This design was run with a modified .lib file in place of the original IHP SG13G2 PDK's. Gate delays, capacitances and power were changed (see the excerpt below), so these are not the results of the original IHP SG13G2. The PDK's .lef, .gds and wire RC files are unchanged.

File: config.mk
export PLATFORM = ihp-sg13g2
export DESIGN_NAME = pipelined_cla_addsub
export DESIGN_NICKNAME = d
export VERILOG_FILES = /design/src/rtl/cla_pkg.sv /design/src/rtl/pipelined_cla_addsub_block.sv /design/src/rtl/pipelined_cla_addsub.sv
export SDC_FILE = /design/constraint.sdc
export NUM_CORES = 1
export LEC_CHECK = 0
export ABC_CLOCK_PERIOD_IN_PS = 1200
export BUFFER_PORTS_ARGS = -buffer_cell sg13g2_buf_2
export CAP_MARGIN = 15
export CORE_ASPECT_RATIO = 2
export CORE_MARGIN = 17
export CORE_UTILIZATION = 52
export DETAILED_ROUTE_END_ITERATION = 6
export GPL_ROUTABILITY_DRIVEN = 1
export LIB_FILES = /design/modified/sg13g2_stdcell_typ_1p20V_25C.lib
export PLACE_DENSITY = 0.78
export SYNTH_ARGS = -nofsm -noshare
export SYNTH_HDL_FRONTEND = slang
export SYNTH_HIERARCHICAL = 1
export SYNTH_SLANG_ARGS = --single-unit
File: constraint.sdc
create_clock -name clk -period 1.2 [get_ports clk]
set_input_delay 0.06 -clock clk [delete_from_list [all_inputs] [get_ports clk]]
set_output_delay 0.06 -clock clk [all_outputs]
set_load 0.05 [all_outputs]
File: src/rtl/cla_pkg.sv
// Shared constants and helpers for the pipelined carry-lookahead adder/subtractor.
package cla_pkg;

  localparam logic OP_ADD = 1'b0;
  localparam logic OP_SUB = 1'b1;

  // Widest datapath the saturation helpers can describe.
  localparam int SAT_MAX_W = 256;

  function automatic int cla_stages(input int width, input int block);
    return (width / block < 1) ? 1 : width / block;
  endfunction

  // Most positive two's-complement value of the given width: 0111...1
  function automatic logic [SAT_MAX_W-1:0] sat_pos(input int width);
    logic [SAT_MAX_W-1:0] r;
    r = '0;
    for (int i = 0; i < SAT_MAX_W; i++)
      if (i < width - 1) r[i] = 1'b1;
    return r;
  endfunction

  // Most negative two's-complement value of the given width: 1000...0
  function automatic logic [SAT_MAX_W-1:0] sat_neg(input int width);
    logic [SAT_MAX_W-1:0] r;
    r = '0;
    for (int i = 0; i < SAT_MAX_W; i++)
      if (i == width - 1) r[i] = 1'b1;
    return r;
  endfunction

endpackage

File: src/rtl/pipelined_cla_addsub_block.sv
// Combinational BLOCK-bit carry-lookahead slice; every carry is a flat
// generate/propagate sum-of-products from cin.
module cla_block #(
  parameter int BLOCK = 4
) (
  input  logic [BLOCK-1:0] a,
  input  logic [BLOCK-1:0] b,
  input  logic             cin,
  output logic [BLOCK-1:0] sum,
  output logic             cout,
  output logic             c_msb
);

  logic [BLOCK-1:0] g, p;
  logic [BLOCK:0]   c;

  assign g = a & b;
  assign p = a ^ b;

  always_comb begin
    logic acc, term;
    c    = '0;
    c[0] = cin;
    for (int i = 0; i < BLOCK; i++) begin
      acc = cin;
      for (int j = 0; j <= i; j++) acc = acc & p[j];
      for (int j = 0; j <= i; j++) begin
        term = g[j];
        for (int m = j + 1; m <= i; m++) term = term & p[m];
        acc = acc | term;
      end
      c[i+1] = acc;
    end
  end

  assign sum   = p ^ c[BLOCK-1:0];
  assign cout  = c[BLOCK];
  assign c_msb = c[BLOCK-1];

endmodule

File: src/rtl/pipelined_cla_addsub.sv
// WIDTH-bit signed add/subtract, one BLOCK-bit lookahead slice per stage.
// Define CLA_SATURATE_EN to clamp the result to the signed extreme on overflow.
module pipelined_cla_addsub
  import cla_pkg::*;
#(
  parameter int WIDTH = 16,
  parameter int BLOCK = 4
) (
  input  logic             clk,
  input  logic             rst,
  input  logic             in_valid,
  output logic             in_ready,
  input  logic [WIDTH-1:0] a,
  input  logic [WIDTH-1:0] b,
  input  logic             op,
  output logic             out_valid,
  input  logic             out_ready,
  output logic [WIDTH-1:0] sum,
  output logic             overflow,
  output logic             carry_out
);

  localparam int STAGES = cla_stages(WIDTH, BLOCK);

  logic [STAGES-1:0]            vld_q, vld_d;
  logic [STAGES-1:0]            c_q, c_d;
  logic [STAGES-1:0][WIDTH-1:0] a_q, a_d, b_q, b_d, s_q, s_d;
  logic                         ovf_q, ovf_d;

  // Index 0 is the input port side; index k+1 is the register after stage k.
  logic [STAGES:0][WIDTH-1:0]   src_a, src_b, src_s;
  logic [STAGES:0]              src_c, src_v;
  logic [WIDTH-1:0]             b_eff;

  logic [STAGES-1:0][BLOCK-1:0] blk_sum;
  logic [STAGES-1:0]            blk_cout, blk_cmsb;

  logic stall;

  assign stall    = vld_q[STAGES-1] && !out_ready;
  assign in_ready = !stall;

  assign b_eff = (op == OP_SUB) ? ~b : b;
  assign src_a = {a_q, a};
  assign src_b = {b_q, b_eff};
  assign src_s = {s_q, {WIDTH{1'b0}}};
  assign src_c = {c_q, op};
  assign src_v = {vld_q, in_valid};

  for (genvar k = 0; k < STAGES; k++) begin : g_stg
    cla_block #(.BLOCK(BLOCK)) u_blk (
      .a     (src_a[k][k*BLOCK +: BLOCK]),
      .b     (src_b[k][k*BLOCK +: BLOCK]),
      .cin   (src_c[k]),
      .sum   (blk_sum[k]),
      .cout  (blk_cout[k]),
      .c_msb (blk_cmsb[k])
    );
  end

`ifdef CLA_SATURATE_EN
  localparam logic [SAT_MAX_W-1:0] SAT_POS_W = sat_pos(WIDTH);
  localparam logic [SAT_MAX_W-1:0] SAT_NEG_W = sat_neg(WIDTH);
`endif

  always_comb begin
    vld_d = '0;
    c_d   = '0;
    a_d   = '0;
    b_d   = '0;
    s_d   = '0;
    for (int k = 0; k < STAGES; k++) begin
      vld_d[k] = src_v[k];
      a_d[k]   = src_a[k];
      b_d[k]   = src_b[k];
      s_d[k]   = src_s[k];
      s_d[k][k*BLOCK +: BLOCK] = blk_sum[k];
      c_d[k]   = blk_cout[k];
    end
    ovf_d = blk_cmsb[STAGES-1] ^ blk_cout[STAGES-1];
`ifdef CLA_SATURATE_EN
    // Overflow implies both operands share a sign, so a's MSB picks the rail.
    if (ovf_d)
      s_d[STAGES-1] = src_a[STAGES-1][WIDTH-1] ? SAT_NEG_W[WIDTH-1:0]
                                               : SAT_POS_W[WIDTH-1:0];
`endif
  end

  // A stall freezes every stage, bubbles included.
  always_ff @(posedge clk or posedge rst) begin
    if (rst) begin
      vld_q <= '0;
      c_q   <= '0;
      a_q   <= '0;
      b_q   <= '0;
      s_q   <= '0;
      ovf_q <= 1'b0;
    end else if (!stall) begin
      vld_q <= vld_d;
      c_q   <= c_d;
      a_q   <= a_d;
      b_q   <= b_d;
      s_q   <= s_d;
      ovf_q <= ovf_d;
    end
  end

  // Last-stage operand copies only exist to keep the skew chain uniform.
  logic unused_skew;
  assign unused_skew = ^{src_a[STAGES], src_b[STAGES]};

  assign out_valid = vld_q[STAGES-1];
  assign sum       = s_q[STAGES-1];
  assign overflow  = ovf_q;
  assign carry_out = c_q[STAGES-1];

endmodule

File: ihp-sg13g2_excerpts/config.mk
# Some lines of ihp-sg13g2/config.mk
# The design's config.mk overrides what is set with ?=.
export DONT_USE_CELLS += \
sg13g2_lgcp_1 \
sg13g2_sighold \
sg13g2_slgcp_1 \
sg13g2_dfrbp_2
export CORE_MARGIN ?= 17.5
export PLACE_DENSITY ?= 0.65
export MIN_ROUTING_LAYER    ?= Metal2
export MAX_ROUTING_LAYER    ?= Metal5
File: ihp-sg13g2_excerpts/tech.lef
# Some lines of ihp-sg13g2/lef/sg13g2_tech.lef
LAYER Metal2
  TYPE ROUTING ;
  DIRECTION VERTICAL ;
  PITCH 0.48 ;
  WIDTH 0.20 ;
END Metal2
LAYER Metal3
  TYPE ROUTING ;
  DIRECTION HORIZONTAL ;
  PITCH 0.42 ;
  WIDTH 0.20 ;
END Metal3
LAYER Metal4
  TYPE ROUTING ;
  DIRECTION VERTICAL ;
  PITCH 0.48 ;
  WIDTH 0.20 ;
END Metal4
LAYER Metal5
  TYPE ROUTING ;
  DIRECTION HORIZONTAL ;
  PITCH 0.42 ;
  WIDTH 0.20 ;
END Metal5
# Some lines of ihp-sg13g2/lef/sg13g2_stdcell.lef
SITE CoreSite
  CLASS CORE ;
  SIZE 0.48 BY 3.78 ;
END CoreSite
File: ihp-sg13g2_excerpts/setRC.tcl
# Some lines of ihp-sg13g2/setRC.tcl
# kohm/um and pF/um, for estimates until the routed wires are extracted.
set_layer_rc -layer Metal2 -resistance 2.53519E-03 -capacitance 1.69121E-04
set_layer_rc -layer Metal3 -resistance 1.54329E-03 -capacitance 1.82832E-04
set_layer_rc -layer Metal4 -resistance 6.31424E-04 -capacitance 1.66454E-04
set_layer_rc -layer Metal5 -resistance 6.84051E-04 -capacitance 8.57431E-05
set_wire_rc -signal -resistance 2.07259E-03 -capacitance 1.73072E-04
set_wire_rc -clock -resistance 2.48603E-03 -capacitance 1.44812E-04
File: ihp-sg13g2_excerpts/modified/cells.lib
/* modified .lib (not the original values) */
/* Excerpt of the modified library that the flow read. It holds, for a selection of cell families,
   the type with the most total area after synthesis of the first run. It also covers part of the
   worst setup path after layout of the first run. Some of that path's arcs have their delay table,
   with only the index points near the path's slews and loads. Of an arc's conditions, only those
   that set its delay on the path are kept. Further tables are examples, with their first few index
   points only. Everything else is left out. */
/* /design/modified/sg13g2_stdcell_typ_1p20V_25C.lib (modified) */
library (sg13g2_stdcell_typ_1p20V_25C) {
  delay_model : table_lookup;
  capacitive_load_unit (1,pf);
  leakage_power_unit : "1pW";
  time_unit : "1ns";
  voltage_unit : "1V";
  nom_voltage : 1.2;
  power_lut_template (POWER_7x7ds1) {
    variable_1 : input_transition_time;
    variable_2 : total_output_net_capacitance;
  }
  lu_table_template (TIMING_DELAY_7x7ds1) {
    variable_1 : input_net_transition;
    variable_2 : total_output_net_capacitance;
  }
  power_lut_template (passive_POWER_7x1ds1) {
    variable_1 : input_transition_time;
  }
  cell (sg13g2_a21oi_2) {
    area : 14.5152;
    cell_leakage_power : 155.683;
    pin (Y) {
      direction : "output";
      function : "!((A1*A2)+B1)";
      timing () {
        related_pin : "A2";
        timing_sense : negative_unate;
        timing_type : combinational;
        cell_fall (TIMING_DELAY_7x7ds1) {
          index_1 ("0.0186, 0.0966, 0.174");
          index_2 ("0.001, 0.0468, 0.078");
          values ( \
            "0.0370598, 0.125512, 0.183879", \
            "0.0625175, 0.159534, 0.218365", \
            "0.0788393, 0.188898, 0.250163" \
          );
        }
      }
    }
    pin (A1) {
      direction : "input";
      capacitance : 0.00598743;
    }
    pin (A2) {
      direction : "input";
      capacitance : 0.00626269;
    }
    pin (B1) {
      direction : "input";
      capacitance : 0.00580931;
    }
  }
  cell (sg13g2_and2_2) {
    area : 10.8864;
    cell_leakage_power : 100.954;
    pin (X) {
      direction : "output";
      function : "(A*B)";
      timing () {
        related_pin : "A";
        timing_sense : positive_unate;
        timing_type : combinational;
        cell_rise (TIMING_DELAY_7x7ds1) {
          index_1 ("0.0186, 0.0966");
          index_2 ("0.001, 0.0468");
          values ( \
            "0.0943928, 0.183893", \
            "0.136208, 0.226677" \
          );
        }
      }
    }
    pin (A) {
      direction : "input";
      capacitance : 0.00253864;
    }
    pin (B) {
      direction : "input";
      capacitance : 0.00255322;
    }
  }
  cell (sg13g2_buf_16) {
    area : 45.36;
    cell_leakage_power : 845.088;
    pin (X) {
      direction : "output";
      function : "A";
      internal_power () {
        related_pin : "A";
        rise_power (POWER_7x7ds1) {
          index_1 ("0.0186, 0.0966");
          index_2 ("0.001, 0.3744");
          values ( \
            "0.0461459, 0.0513527", \
            "0.0454203, 0.0490343" \
          );
        }
      }
    }
    pin (A) {
      direction : "input";
      capacitance : 0.0126169;
    }
  }
  cell (sg13g2_buf_2) {
    area : 9.072;
    pin (X) {
      direction : "output";
      function : "A";
      timing () {
        related_pin : "A";
        timing_sense : positive_unate;
        timing_type : combinational;
        cell_rise (TIMING_DELAY_7x7ds1) {
          index_1 ("0.0186, 0.0966");
          index_2 ("0.001, 0.0468");
          values ( \
            "0.0386871, 0.0870794", \
            "0.0645208, 0.113659" \
          );
        }
      }
    }
    pin (A) {
      direction : "input";
      capacitance : 0.00193825;
    }
  }
  cell (sg13g2_dfrbpq_1) {
    area : 48.9888;
    cell_leakage_power : 367.572;
    pin (Q) {
      direction : "output";
      function : "IQ";
      timing () {
        related_pin : "CLK";
        timing_sense : non_unate;
        timing_type : rising_edge;
        cell_fall (TIMING_DELAY_7x7ds1) {
          index_1 ("0.0186, 0.0966, 0.174");
          index_2 ("0.001, 0.0234, 0.039");
          values ( \
            "0.191313, 0.259306, 0.302226", \
            "0.237949, 0.306098, 0.349188", \
            "0.269299, 0.337413, 0.380456" \
          );
        }
      }
    }
    pin (CLK) {
      direction : "input";
      capacitance : 0.00207726;
      internal_power () {
        rise_power (passive_POWER_7x1ds1) {
          index_1 ("0.0186, 0.0966");
          values ( \
            "0.012041, 0.0116199" \
          );
        }
      }
    }
    pin (D) {
      direction : "input";
      capacitance : 0.00106471;
    }
    pin (RESET_B) {
      direction : "input";
      capacitance : 0.00381499;
    }
    ff (IQ,IQN) {
      clear : "RESET_B'";
      clocked_on : "CLK";
      next_state : "D";
    }
  }
  cell (sg13g2_inv_1) {
    area : 5.4432;
    cell_leakage_power : 39.062;
    pin (Y) {
      direction : "output";
      function : "!(A)";
      timing () {
        related_pin : "A";
        timing_sense : negative_unate;
        timing_type : combinational;
        cell_rise (TIMING_DELAY_7x7ds1) {
          index_1 ("0.0186, 0.0966, 0.174");
          index_2 ("0.001, 0.0234");
          values ( \
            "0.0143953, 0.0594278", \
            "0.0278834, 0.0891653", \
            "0.0346215, 0.112721" \
          );
        }
      }
    }
    pin (A) {
      direction : "input";
      capacitance : 0.00220794;
    }
  }
  cell (sg13g2_mux2_1) {
    area : 18.144;
    cell_leakage_power : 118.243;
    pin (X) {
      direction : "output";
      function : "(!S*A0)+(S*A1)";
      timing () {
        related_pin : "A1";
        timing_sense : positive_unate;
        timing_type : combinational;
        cell_fall (TIMING_DELAY_7x7ds1) {
          index_1 ("0.0186, 0.0966");
          index_2 ("0.001, 0.0234");
          values ( \
            "0.0863242, 0.152874", \
            "0.114521, 0.181949" \
          );
        }
      }
      internal_power () {
        related_pin : "S";
        rise_power (POWER_7x7ds1) {
          index_1 ("0.0186, 0.0966");
          index_2 ("0.001, 0.0234");
          values ( \
            "0.00553683, 0.005769", \
            "0.00548111, 0.00570151" \
          );
        }
      }
    }
    pin (A0) {
      direction : "input";
      capacitance : 0.00236347;
    }
    pin (A1) {
      direction : "input";
      capacitance : 0.00245192;
    }
    pin (S) {
      direction : "input";
      capacitance : 0.00429276;
    }
  }
  cell (sg13g2_nand2_1) {
    area : 7.2576;
    cell_leakage_power : 51.9972;
    pin (Y) {
      direction : "output";
      function : "!(A*B)";
      timing () {
        related_pin : "A";
        timing_sense : negative_unate;
        timing_type : combinational;
        cell_rise (TIMING_DELAY_7x7ds1) {
          index_1 ("0.0186, 0.0966");
          index_2 ("0.001, 0.0234");
          values ( \
            "0.0222636, 0.0851231", \
            "0.0428315, 0.126923" \
          );
        }
      }
    }
    pin (A) {
      direction : "input";
      capacitance : 0.00277049;
    }
    pin (B) {
      direction : "input";
      capacitance : 0.002859;
    }
  }
  cell (sg13g2_nor2_1) {
    area : 7.2576;
    cell_leakage_power : 45.6079;
    pin (Y) {
      direction : "output";
      function : "!(A+B)";
      timing () {
        related_pin : "A";
        timing_sense : negative_unate;
        timing_type : combinational;
        cell_rise (TIMING_DELAY_7x7ds1) {
          index_1 ("0.0186, 0.0966");
          index_2 ("0.001, 0.0234, 0.039");
          values ( \
            "0.0381726, 0.157354, 0.239053", \
            "0.0597056, 0.185676, 0.26765" \
          );
        }
      }
    }
    pin (A) {
      direction : "input";
      capacitance : 0.00243254;
    }
    pin (B) {
      direction : "input";
      capacitance : 0.00233525;
    }
  }
  cell (sg13g2_o21ai_1) {
    area : 9.072;
    cell_leakage_power : 105.111;
    pin (Y) {
      direction : "output";
      function : "!((A1+A2)*B1)";
      timing () {
        related_pin : "A1";
        timing_sense : negative_unate;
        timing_type : combinational;
        cell_rise (TIMING_DELAY_7x7ds1) {
          index_1 ("0.0186, 0.0966");
          index_2 ("0.001, 0.0234, 0.039");
          values ( \
            "0.082215, 0.275061, 0.40711", \
            "0.117278, 0.314919, 0.447317" \
          );
        }
      }
    }
    pin (A1) {
      direction : "input";
      capacitance : 0.0034727;
    }
    pin (A2) {
      direction : "input";
      capacitance : 0.00344082;
    }
    pin (B1) {
      direction : "input";
      capacitance : 0.00330592;
    }
  }
  cell (sg13g2_or2_1) {
    area : 9.072;
    cell_leakage_power : 119.491;
    pin (X) {
      direction : "output";
      function : "(A+B)";
      timing () {
        related_pin : "A";
        timing_sense : positive_unate;
        timing_type : combinational;
        cell_rise (TIMING_DELAY_7x7ds1) {
          index_1 ("0.0186, 0.0966, 0.174");
          index_2 ("0.001, 0.0234, 0.039");
          values ( \
            "0.0445297, 0.0966494, 0.130961", \
            "0.073889, 0.126422, 0.160776", \
            "0.0928226, 0.146043, 0.180364" \
          );
        }
      }
    }
    pin (A) {
      direction : "input";
      capacitance : 0.001975;
    }
    pin (B) {
      direction : "input";
      capacitance : 0.0018377;
    }
  }
  cell (sg13g2_xor2_1) {
    area : 14.5152;
    cell_leakage_power : 92.4085;
    pin (X) {
      direction : "output";
      function : "(A^B)";
      timing () {
        related_pin : "B";
        timing_sense : positive_unate;
        timing_type : combinational;
        when : "!A";
        cell_fall (TIMING_DELAY_7x7ds1) {
          index_1 ("0.0186, 0.0966");
          index_2 ("0.001, 0.0234");
          values ( \
            "0.0744873, 0.130526", \
            "0.103204, 0.160571" \
          );
        }
      }
    }
    pin (A) {
      direction : "input";
      capacitance : 0.00453876;
    }
    pin (B) {
      direction : "input";
      capacitance : 0.00405713;
    }
  }
}
# results with the modified .lib
# ---- After elaboration in Yosys (flattened, before gate mapping)
# Cells that the tools add are included.
dict set report word_totals {
  reg_bits 145
  input_bits 37
  output_inout_bits 20
  word_cells 111
}
dict set report op_classes {
  mux 1
  n_bitwise 94
  reduce_logical 3
}
# op count
set ops {}
lappend ops {{bitwise AND 1 bit} 40}
lappend ops {{bitwise OR 1 bit} 40}
lappend ops {{bitwise XOR 4 bit} 8}
lappend ops {{bitwise AND 4 bit} 4}
lappend ops {{two-way mux 16 bit} 1}
lappend ops {{NOT 16 bit} 1}
lappend ops {{logical NOT 1 bit} 2}
lappend ops {{logical AND 1 bit} 1}
lappend ops {{bitwise XOR 1 bit} 1}

# ---- Depth between registers and ports, before layout
# Gate-level depths: netlist of the first run.
dict set report depth {
  depth_word 11
  depth_mapped 9
  depth_no_buf 7
}

# ---- Cells and area by module
# Netlist of the first run, hierarchy kept.
# module n_inst cells_per_inst area_each_um2 seq_area_each_um2
set by_module_without_submodules {}
lappend by_module_without_submodules {pipelined_cla_addsub 1 227 7261.2 4751.9}
lappend by_module_without_submodules {cla_block 4 23 244.9 0.0}

# ---- Worst setup path before layout of the first run
# Ideal clock, no wire load.
dict set report synth_timing {
  path_kind {register -> register}
  startpoint {register b_q, in the netlist b_d[60]}
  endpoint {register ovf_q (netlist: overflow)}
  setup_ns 0.152
  t_arrival_ns 1.041
  t_required_ns 1.048
  slack_ns 0.007
  stages_incl_launch_ff 8
  path_buffers 0
  period_less_slack_ns 1.193
  cell_sequence {dfrbpq_1 > o21ai_1 > a21oi_2 > o21ai_1 > and2_2 > o21ai_1 > xor2_1 > mux2_1}
}
dict set report synth_between {
  elab_chain_cells 10
  word_cells_on_any_way 17
  classes_between {17 x bitwise}
}
# element line_no
set synth_rtl {}
lappend synth_rtl {{start, declared} pipelined_cla_addsub.sv:27} ;# logic [STAGES-1:0][WIDTH-1:0] a_q, a_d, b_q, b_d, s_q, s_d;
lappend synth_rtl {{start signal, assigned} pipelined_cla_addsub.sv:95} ;# b_q <= '0;
lappend synth_rtl {{start signal, assigned} pipelined_cla_addsub.sv:102} ;# b_q <= b_d;
lappend synth_rtl {{bitwise XOR 4 bit} pipelined_cla_addsub_block.sv:18} ;# assign p = a ^ b;
lappend synth_rtl {{bitwise AND 1 bit (4 in series)} pipelined_cla_addsub_block.sv:26} ;# for (int j = 0; j <= i; j++) acc = acc & p[j];
lappend synth_rtl {{bitwise OR 1 bit * (4 in series)} pipelined_cla_addsub_block.sv:30} ;# acc = acc | term;
lappend synth_rtl {{via blk_cout[3]} pipelined_cla_addsub.sv:36} ;# logic [STAGES-1:0] blk_cout, blk_cmsb;
lappend synth_rtl {{bitwise XOR 1 bit *} pipelined_cla_addsub.sv:80} ;# ovf_d = blk_cmsb[STAGES-1] ^ blk_cout[STAGES-1];
lappend synth_rtl {{end signal, assigned} pipelined_cla_addsub.sv:104} ;# ovf_q <= ovf_d;
lappend synth_rtl {{end, declared} pipelined_cla_addsub.sv:28} ;# logic ovf_q, ovf_d;
# Mark *: on every way through the listed nets, which the timed path passes. The rest lies on a longest branch.
# A chain may end at the register's enable or synchronous reset.

# ---- Worst setup path in the final report of the first run
dict set report layout_timing {
  startpoint {register c_q[2]}
  endpoint {register ovf_q (netlist: overflow)}
}
dict set report layout_between {
  elab_chain_cells 9
  word_cells_on_any_way 12
  classes_between {12 x bitwise}
}
# element line_no
set layout_rtl {}
lappend layout_rtl {{start, declared} pipelined_cla_addsub.sv:26} ;# logic [STAGES-1:0] c_q, c_d;
lappend layout_rtl {{start signal, assigned} pipelined_cla_addsub.sv:93} ;# c_q <= '0;
lappend layout_rtl {{start signal, assigned} pipelined_cla_addsub.sv:100} ;# c_q <= c_d;
lappend layout_rtl {{bitwise AND 1 bit (4 in series)} pipelined_cla_addsub_block.sv:26}
lappend layout_rtl {{bitwise OR 1 bit (4 in series)} pipelined_cla_addsub_block.sv:30}
lappend layout_rtl {{via blk_cout[3]} pipelined_cla_addsub.sv:36}
lappend layout_rtl {{bitwise XOR 1 bit} pipelined_cla_addsub.sv:80}
# The timed path passes the listed nets, and every way through them passes these cells.

# ---- Cells and area after synthesis of the first run, for the excerpt's cell types
# cell_type count area_um2
set synth_cells_by_type {}
lappend synth_cells_by_type {dfrbpq_1 97 4751.9}
lappend synth_cells_by_type {mux2_1 89 1614.8}
lappend synth_cells_by_type {buf_16 8 362.9}
lappend synth_cells_by_type {xor2_1 25 362.9}
lappend synth_cells_by_type {o21ai_1 16 145.2}
lappend synth_cells_by_type {nand2_1 12 87.1}
lappend synth_cells_by_type {nor2_1 12 87.1}
lappend synth_cells_by_type {a21oi_2 4 58.1}
lappend synth_cells_by_type {and2_2 4 43.5}
lappend synth_cells_by_type {or2_1 4 36.3}
lappend synth_cells_by_type {inv_1 5 27.2}
lappend synth_cells_by_type {{types not in the excerpt (8)} 43 664.1}
lappend synth_cells_by_type {total 319 8241.0}

# ---- Slew, load and delay along the final worst setup path of the first run
# Extracted parasitics: loads include the wires, and delays are computed at the effective capacitance, not at the whole load.
dict set report layout_launch {
  path_kind {register -> register}
  launch_clk_at_ns 0.1663
}
# cell_type pins edges wire_delay_in_ns in_slew_ns fanout output_load_pF arc_delay_ns
set layout_arcs {}
lappend layout_arcs {dfrbpq_1 {CLK to Q} {rise to fall} 0.0000 0.0168 2 0.0084 0.2126}
lappend layout_arcs {o21ai_1 {A1 to Y} {fall to rise} 0.0001 0.0429 1 0.0033 0.1131}
lappend layout_arcs {buf_2 {A to X} {rise to rise} 0.0000 0.0868 2 0.0110 0.0719}
lappend layout_arcs {a21oi_2 {A2 to Y} {rise to fall} 0.0002 0.0246 3 0.0136 0.0635}
lappend layout_arcs {o21ai_1 {A1 to Y} {fall to rise} 0.0001 0.0544 1 0.0033 0.1182}
lappend layout_arcs {and2_2 {A to X} {rise to rise} 0.0000 0.0886 3 0.0124 0.1543}
lappend layout_arcs {o21ai_1 {A1 to Y} {rise to fall} 0.0001 0.0505 2 0.0083 0.1100}
lappend layout_arcs {xor2_1 {B to X} {fall to fall} 0.0001 0.0834 1 0.0029 0.1032}
lappend layout_arcs {mux2_1 {A1 to X} {fall to fall} 0.0000 0.0547 1 0.0018 0.1017}
dict set report layout_capture {
  t_arrival_ns 1.2155
  t_required_ns 1.2236
  slack_ns 0.0082
}

# results with the modified .lib
==> flow_summary.toml, run 1 <==
[routing]
wirelength_mm = 11.42
ant_nets = 0
vias_per_cell = 5.797
drc = 0
drtIter0Drc = 94
vias = 2539
dr.pass1.iters = 4
wl_per_cell_um = 26.08

[sta]
drv_slew = 0
rsz0062_at_grt = "yes"
drv_fanout = 1
clock.fmax_mhz = 839.1
hold_viol_final = 0
min_period_ns = 1.192
setup_viol = 0
fin_crit_sh_pct = 99.32
final.setup_skew_ns = 0.005201
worst_pin_slew_ns = 0.2156
maxSlewHeadroom_pct = 91.40

[power_and_ir_drop]
p_leak_nw = 230.4
p_per_area_mw_per_mm2 = 1317
p_total_w = 0.01245
vdd_ir_drop_max_mv = 5.166

[layout]
final_common_cell = "dfrbpq_1"
drive_gt1_share_pct = 22.37
fillers = 747
nets = 462
n_antenna_cell = 0
final_cell_mix = "97 x dfrbpq_1, 89 x mux2_1, 62 x buf_2"
area_delta_synth_final_pct = 15.00
stdcell_count = 438

[worst_hold_path]
hold_depth = 2
hold_class = "input port to register"
whs_endpoint = "a_d[25]$_DFFE_PP0N_"
hold_start = "a[9]"

[outcome]
violations = "fanout limit"
status = "complete, but fails checks"

[floorplanning]
die_h_um = 211.9
io_pins = 57
coreArea_sq_mm = 0.01536
die_w_um = 122.9
taps = 0
die-area_sq_mm = 0.02604
start_util_pct = 53.56
num_rows = 46

[clocking]
cts_inserted_buffers = 17
clkTransAtPathRegs_ns = 0.02
htree_levels = 4
cts_buffer_depth = 2
cts_sinks = 97
clockRootBuffer = "buf_8"
clk_latency_ns = 0.17
cts_tree = "done"

[synthesis]
synth_nets = 353
avgSynthCellArea_sq_um = 26.03
synth_area_sq_mm = 0.008225
netlist_instances = 316
synth_warnings = 7

[worst_setup_path]
worstSetupEndpointType = "register"
crit_required_ns = 1.22
worstPathArrival_ns = 1.22
r2r-end = "overflow$_DFFE_PP0N_"
timing.rr.start = "c_q[2]$_DFFE_PP0N_"
r2r_cells = 8
critPathKind = "register to register"
start_kind = "register"
crit_fanout = 3
regToRegSetupSlack_ns = 0.008

[grt]
antenna_found_initial = 0
grt_pass1_wl_mm = 18.31
grt_pass1_vias = 2762
gr-total-overflow = 0
grt_max_degree = 17
grt_usage_pct = 6.391

[placed_design]
gp_congestion = 0.4788
dpl.cell_count = 401
dp_hpwl_mm = 8.772
portBuffers = 56

[flow_run]
cap_viol_max_count = 0
[worst max path at each step]
stage / to / from
floorplan: overflow$_DFFE_PP0N_ / b_d[60]$_DFFE_PP0N_
global placement: overflow$_DFFE_PP0N_ / b_d[60]$_DFFE_PP0N_
detailed placement: overflow$_DFFE_PP0N_ / c_q[2]$_DFFE_PP0N_
CTS: overflow$_DFFE_PP0N_ / c_q[2]$_DFFE_PP0N_
global route: overflow$_DFFE_PP0N_ / c_q[2]$_DFFE_PP0N_
finish: overflow$_DFFE_PP0N_ / c_q[2]$_DFFE_PP0N_
[metrics by stage]
stage	setup TNS [ns]	hold slack (ns)	instance area [sq um]	util (%)	setup WS (ns)
after floorplan	0	0.1881	8226	-	0.007250
after global placement	0	0.2329	8582	55.88	0.004981
after detailed placement	-0.04063	0.2317	8582	55.88	-0.02604
after CTS	0	0.04078	9422	61.35	0.002141
after global routing	-0.02297	0.03322	9458	61.59	-0.02297
final	0	0.05941	9458	61.59	0.008176
[report_power, final]
part | switching (W) | internal (W)
Clock | 0.000783 | 0.00128
Sequential | 0.000511 | 0.00693
Combinational | 0.00154 | 0.00141
[worst max-delay path: stages, from the launching register on]
cell and delay, ns:
dfrbpq_1 0.21, o21ai_1 0.11, buf_2 0.07, a21oi_2 0.06, o21ai_1 0.12, and2_2 0.15
o21ai_1 0.11, xor2_1 0.10, mux2_1 0.10
[final cells by class]
class,instances,area [sq um],share of cell area [%]
sequential,97,4752,50.24
multi-input combinational,203,2985,31.56
timing repair buffer,103,860.0,9.093
inverter,3,30.84,0.3261
clock buffer,17,749.3,7.922
clock inverter,15,81.65,0.8632
[layer usage]
layer	wire length (um)	share of wire, %	global-route usage, %	vias to the layer above
Metal1	-	-	-	1393
Metal5	0	0	0	-
Metal3	4418	39	8.816	20
Metal4	112	0.98	0	0
Metal2	6891	60	17.99	1126
[state kept, by name, indices dropped and copies added, names as in the netlist]
name / cells
vld_q: 4
overflow: 1
b_d: 24
s_d: 24
c_q: 4
sum: 16
a_d: 24
[what timing repair did]
item,in CTS,in global routing
pin swaps,2,3
setup endpoints to repair,1,5
hold buffers,0,0
resized for setup,0,1
setup buffers,1,4
(Power assumes the default switching activity.)
==> run 2, diff against run 1 <==
--- a/config.mk
+++ b/config.mk
@@ -5,12 +5,13 @@
 export SDC_FILE = /design/constraint.sdc
 export NUM_CORES = 1
 export LEC_CHECK = 0
+export ABC_AREA = 1
 export ABC_CLOCK_PERIOD_IN_PS = 1200
 export BUFFER_PORTS_ARGS = -buffer_cell sg13g2_buf_2
 export CAP_MARGIN = 15
 export CORE_ASPECT_RATIO = 2
-export CORE_MARGIN = 17
-export CORE_UTILIZATION = 52
+export CORE_MARGIN = 30
+export CORE_UTILIZATION = 53
 export DETAILED_ROUTE_END_ITERATION = 6
 export GPL_ROUTABILITY_DRIVEN = 1
 export LIB_FILES = /design/modified/sg13g2_stdcell_typ_1p20V_25C.lib
==> constraint.sdc (replaced) <==
create_clock -name clk -period 1.2 [get_ports clk]
set_input_delay 0.24 -clock clk [delete_from_list [all_inputs] [get_ports clk]]
set_output_delay 0.24 -clock clk [all_outputs]
set_load 0.05 [all_outputs]
# results with the modified .lib
==> run 2 against run 1 <==
Compared with the run above:
- highest routed layer unchanged
- worst hold slack better by 0.17 ns
- setup slack better by 0.21 ns
- synthesized cell count up 59%
- clock skew up 0.0042 ns
- critical endpoint unchanged
- critical path depth up 1
- the run still ends with fanout limit unresolved
- largest cell class unchanged
==> flow_summary.toml, run 2 <==
[outcome]
violations = "fanout limit"
status = "complete, but fails checks"

[worst_setup_path]
crit_fanout = 3
timing.rr.start = "a_d[60]$_DFFE_PP0N_"
startpoint = "a_d[60]$_DFFE_PP0N_"
start_kind = "register"
worstSetupEndpointType = "register"
critPathKind = "register to register"
crit_required_ns = 1.22
worstPathArrival_ns = 1.00

[clocking]
clkTransAtPathRegs_ns = 0.02
htree_levels = 4
clockRootBuffer = "buf_8"
cts_buffer_depth = 2
post_cts.repair.setup_buffers = 0
hold_buffers = 0
cts_tree = "done"
cts_sinks = 97
cts_resized = 0
cts_inserted_buffers = 17
clk_latency_ns = 0.17

[synthesis]
synth_top_cells_by_area = "dfrbpq_1 54%, nor2_1 7.7%, a21oi_1 7.4%, buf_8 4.9%, a21oi_2 4.7%"
synthTopCellsByCount = "97 x dfrbpq_1, 93 x nor2_1, 71 x a21oi_1, 68 x inv_1"
yosysSeqAreaShare_pct = 54.49
synth_top_area_share_pct = 54.49
avgSynthCellArea_sq_um = 17.41
ys_ff_latch = 97
yosysTopAreaCell = "dfrbpq_1"
netlist_instances = 501
synth_most_common_cell = "dfrbpq_1"
synth_nets = 538
yosys_most_used_dff = "dfrbpq_1"
synth_area_sq_mm = 0.008720
synth_warnings = 7
ys_types = 17

[power_and_ir_drop]
power.share.clock_pct = 18.2
p_int_w = 0.008497
p_total_w = 0.01131
p_leak_nw = 236.2
seq_power_share_pct = 59.3
p_per_area_mw_per_mm2 = 1137
vdd_ir_drop_max_mv = 7.140
p_switching_w = 0.002816
swShare_pct = 24.89
pwr-share-comb_pct = 22.5

[routing]
wl_per_cell_um = 21.18
vias = 3335
ant_nets = 0
drtIter0Drc = 96
dr.pass1.iters = 4
vias_per_cell = 5.370
drc = 0
wirelength_mm = 13.15

[layout]
area_delta_synth_final_pct = 14.13
drive_gt1_share_pct = 24.48
nets = 645
final_common_cell = "dfrbpq_1"
n_antenna_cell = 0
final_cell_mix = "97 x dfrbpq_1, 93 x nor2_1, 82 x inv_1"
stdcell_count = 621

[grt]
grt_max_degree = 17
gr-total-overflow = 0
grt_pass1_wl_mm = 21.03
grt_usage_pct = 5.211
grt_pass1_vias = 3409
antenna_found_initial = 0

[sta]
drv_slew = 0
final.setup_skew_ns = 0.009376
min_period_ns = 0.9849
drv_fanout = 1
setup_tns_ns = 0
maxSlewHeadroom_pct = 94.22
setup_viol = 0
fin_crit_sh_pct = 82.07
worst_pin_slew_ns = 0.1448
rsz0062_at_grt = "no"
clock.fmax_mhz = 1015
hold_viol_final = 0

[flow_run]
cap_viol_max_count = 0

[floorplanning]
io_pins = 57
taps = 0
die_h_um = 241.4
start_util_pct = 54.39
coreArea_sq_mm = 0.01603
die_w_um = 150.7
die-area_sq_mm = 0.03638
num_rows = 47

[placed_design]
dpl.cell_count = 589
gp_congestion = 0.5104
dp_hpwl_mm = 10.37
portBuffers = 56

[worst_hold_path]
hold_class = "input port to register"
hold_start = "a[11]"
run 2: cell types whose count changed in the layout (fill, tap and decap cells not counted), sizes merged:
cell | previous run | this run
nor2 | 12 | 120
mux2 | 96 | 0
a21oi | 4 | 99
inv | 18 | 88
nand2 | 12 | 32
o21ai | 16 | 0
nor2b | 1 | 12
and2 | 8 | 0
buf | 120 | 128
xor2 | 25 | 17
nand3 | 0 | 4
or2 | 4 | 0
nand2b | 1 | 0
run 2: area by class of cell:
cell class	instances	area, sq um
Clock buffer	17	749.3
Inverter	73	408.2
Fill cell	842	6080
Clock inverter	15	81.65
Multi-Input combinational cell	308	3050
Timing Repair Buffer	111	910.8
Sequential cell	97	4752
run 2: stage by stage:
step	util, %	cell area, sq um	setup WS, ns	hold slack (ns)
after global routing	62.08	9952	0.1228	0.1978
after floorplan	-	8722	0.1592	0.2924
after CTS	62.08	9952	0.2098	0.2098
final	62.08	9952	0.2151	0.2309
after global placement	56.89	9121	0.1641	0.3006
after detailed placement	56.89	9121	0.07560	0.3043
run 2: path summary, 6_finish.rpt:
path                            slack (ns)                    to  cells after the start
max in group asynchronous             0.57   s_d[52]$_DFFE_PP0N_                      4
worst max register to register        0.22  overflow$_DFFE_PP0N_                      9
worst min register to register        0.31    sum[6]$_DFFE_PP0N_                      2
worst min-delay path                  0.23   a_d[27]$_DFFE_PP0N_                      3
worst max-delay path                  0.22  overflow$_DFFE_PP0N_                      9
min in group asynchronous             0.30   a_d[28]$_DFFE_PP0N_                      2
run 2: critical path, cell delays in order (launching register included):
cell and delay, ns:
dfrbpq_1 0.23, nor2b_2 0.10, a21oi_2 0.09, nand2_1 0.06, nand3_1 0.05, nand2_2 0.05
nand2_1 0.04, nand2_1 0.06, xnor2_1 0.09, a21oi_1 0.06
run 2: power groups by stage:
stage,Sequential (W),Clock (W),Combinational (W)
floorplan,0.00711,0,0.00162
global placement,0.00670,0,0.00246
detailed placement,0.00674,0,0.00257
CTS,0.00673,0.00211,0.00259
global route,0.00680,0.00221,0.00290
finish,0.00671,0.00205,0.00255
run 2: metal layers:
metal / up-vias / GRT usage, % / wire length (um)
Metal1: 1856 / - / -
Metal2: 1442 / 14.03 / 7629
Metal3: 37 / 7.464 / 5365
Metal4: 0 / 0.02508 / 157
Metal5: - / 0 / 0
run 2: kinds of logic (layout without fill, tap and decap cells):
kind of cell	after synthesis	after routing	share of synthesized area [%]
and+or+nand+nor	168	168	16.10
AOI/OAI and AO/OA	99	99	12.05
DFF	97	97	54.49
buffers and inverters	96	216	10.53
xor gates and xnor gates	41	41	6.825
==> run 3, diff against run 2 <==
--- a/config.mk
+++ b/config.mk
@@ -6,16 +6,16 @@
 export NUM_CORES = 1
 export LEC_CHECK = 0
 export ABC_AREA = 1
-export ABC_CLOCK_PERIOD_IN_PS = 1200
+export ABC_CLOCK_PERIOD_IN_PS = 1000
 export BUFFER_PORTS_ARGS = -buffer_cell sg13g2_buf_2
 export CAP_MARGIN = 15
 export CORE_ASPECT_RATIO = 2
 export CORE_MARGIN = 30
-export CORE_UTILIZATION = 53
+export CORE_UTILIZATION = 58
 export DETAILED_ROUTE_END_ITERATION = 6
 export GPL_ROUTABILITY_DRIVEN = 1
 export LIB_FILES = /design/modified/sg13g2_stdcell_typ_1p20V_25C.lib
-export PLACE_DENSITY = 0.78
+export PLACE_DENSITY = 0.82
 export SYNTH_ARGS = -nofsm -noshare
 export SYNTH_HDL_FRONTEND = slang
 export SYNTH_HIERARCHICAL = 1
==> constraint.sdc (replaced) <==
create_clock -name clk -period 1 [get_ports clk]
set_input_delay 0.2 -clock clk [delete_from_list [all_inputs] [get_ports clk]]
set_output_delay 0.2 -clock clk [all_outputs]
set_load 0.05 [all_outputs]
# results with the modified .lib
==> run 3 against run 2 <==
Compared with the run above:
- clock skew is 0.0034 ns lower
- clock-buffer cell count is the same
- routed wire length down 2.3%
- first-iteration DRC count increased by 58%
- setup slack got worse by 0.17 ns
- the run still ends with fanout limit unresolved
- largest cell class unchanged
- sequential share of layout area down 0.22 points
- die area shrank 5.9%
- critical path type unchanged
- sequential power up 20%
- flip-flop and latch count unchanged
- clock power rose by 19%
- power rose by 20%
- highest routed layer unchanged
- utilization grew 6.0 points
==> flow_summary.toml, run 3 (synthesis gave the netlist of run 2 again) <==
[outcome]
status = "complete, but fails checks"
violations = "fanout limit"

[layout]
nets = 649
final_common_cell = "dfrbpq_1"
stdcell_count = 625
drive_gt1_share_pct = 25.92
area_delta_synth_final_pct = 14.69
fin_area_sq_mm = 0.01000
n_antenna_cell = 0
final_cell_mix = "96 x dfrbpq_1, 93 x nor2_1, 82 x inv_1"
final_util_pct = 68.05

[routing]
highest_layer = "Metal4"
wl_metal2_mm = 7.347
vias = 3342
wl_metal3_mm = 5.247
drtIter0Drc = 152
wl_metal4_um = 259
drc = 0
wirelength_mm = 12.85
ant_nets = 0
wl_per_cell_um = 20.57
dr.pass1.iters = 4
vias_per_cell = 5.347

[worst_setup_path]
crit_chain = "nor2_2 -> inv_2 -> a21oi_2 -> buf_1 -> nor2_2 -> nor2_2 -> nor2b_2 -> nor2b_2 -> xnor2_1 -> nor2_1 -> a21oi_1"
crit_slowest_cell = "dfrbpq_2"
worstPathArrival_ns = 0.97
path_delay_family = "simple AND/OR/NAND/NOR gates"
critPathKind = "register to register"
crit_path_max_incr_delay_ns = 0.23
cpMostUsedCell = "nor2_2"
crit_fanout = 3
worstSetupEndpointType = "register"
start_kind = "register"
worst-path-buf-inv = 2
crit_required_ns = 1.02

[worst_hold_path]
hold_class = "input port to register"

[floorplanning]
num_rows = 45
coreArea_sq_mm = 0.01470
taps = 0
die-area_sq_mm = 0.03424
start_util_pct = 59.33
die_h_um = 233.4
die_w_um = 146.7
io_pins = 57

[sta]
drv_fanout = 1
worst_pin_slew_ns = 0.1336
hold_viol_final = 0
fin_crit_sh_pct = 95.71
drv_slew = 0
whs_ns = 0.1923
setup_viol = 0
rsz0062_at_grt = "yes"
final.setup_skew_ns = 0.005934
min_period_ns = 0.9571
clock.fmax_mhz = 1045
maxSlewHeadroom_pct = 94.67

[power_and_ir_drop]
p_total_w = 0.01360
p_leak_nw = 198.5
vdd_ir_drop_max_mv = 11.85
p_per_area_mw_per_mm2 = 1360

[placed_design]
gp_congestion = 0.5151
portBuffers = 56
dp_hpwl_mm = 10.21
dpl.cell_count = 590
place_area_sq_mm = 0.009143

[clocking]
cts_sinks = 97
cts_tree = "done"
clk_latency_ns = 0.17
clockRootBuffer = "buf_8"
clkTransAtPathRegs_ns = 0.02
cts_buffer_depth = 2
htree_levels = 4
cts_inserted_buffers = 17

[grt]
antenna_found_initial = 0
grt_usage_pct = 5.311
grt_max_degree = 17
grt_pass1_vias = 3353
grt_pass1_wl_mm = 20.75
gr-total-overflow = 0

[flow_run]
cap_viol_max_count = 0
run 3: cell count changes in the layout (fill, tap and decap cells not counted), sizes merged:
cell,change
buf,+4
run 3: tightest hold or removal path: stages:
cell and delay [ns]:
buf_2 0.04, nor2_1 0.05, a21oi_1 0.03
run 3: layout make-up:
cell class,instances,area [sq um]
sequential,97,4754
clock inverter,15,81.65
multi-input combinational,308,3054
clock buffer,17,749.3
inverter,73,408.2
timing repair buffer,115,954.4
fill,697,4696
run 3: power by group:
part	switching [W]	internal, W
clock	0.000901	0.00154
combinational	0.00209	0.00104
sequential	0.000393	0.00764
run 3: per-layer routing:
metal | global-route usage [%] | vias up
Metal1 | - | 1860
Metal2 | 14.25 | 1438
Metal3 | 7.732 | 44
Metal4 | 0 | 0
Metal5 | 0 | -
run 3: repair_timing:
| item | in CTS | in global routing |
|---|---|---|
| setup endpoints to repair | 0 | 3 |
| gates resized for setup | 0 | 2 |
| setup buffers | 0 | 3 |
| hold buffers | 0 | 0 |
run 3: stage by stage:
step / setup slack, ns / TNS [ns]
2_1_floorplan: 0.001001 / 0
3_3_place_gp: 0.02196 / 0
3_5_place_dp: -0.01716 / -0.02616
4_1_cts: 0.01037 / 0
5_1_grt: -0.04493 / -0.04493
6_report: 0.04288 / 0
run 3: final timing paths:
path | to | startpoint | cells past startpoint | slack (ns)
min reg2reg | s_d[50]$_DFFE_PP0N_ | s_d[50]$_DFFE_PP0N_ | 2 | 0.31
min in group asynchronous | vld_q[0]$_DFFE_PP0N_ | rst | 3 | 0.33
max in group asynchronous | b_d[21]$_DFFE_PP0N_ | rst | 4 | 0.44
max | sum[15]$_DFFE_PP0N_ | a_d[60]$_DFFE_PP0N_ | 11 | 0.04
max reg2reg | sum[15]$_DFFE_PP0N_ | a_d[60]$_DFFE_PP0N_ | 11 | 0.04
min | a_d[29]$_DFFE_PP0N_ | a[13] | 3 | 0.19
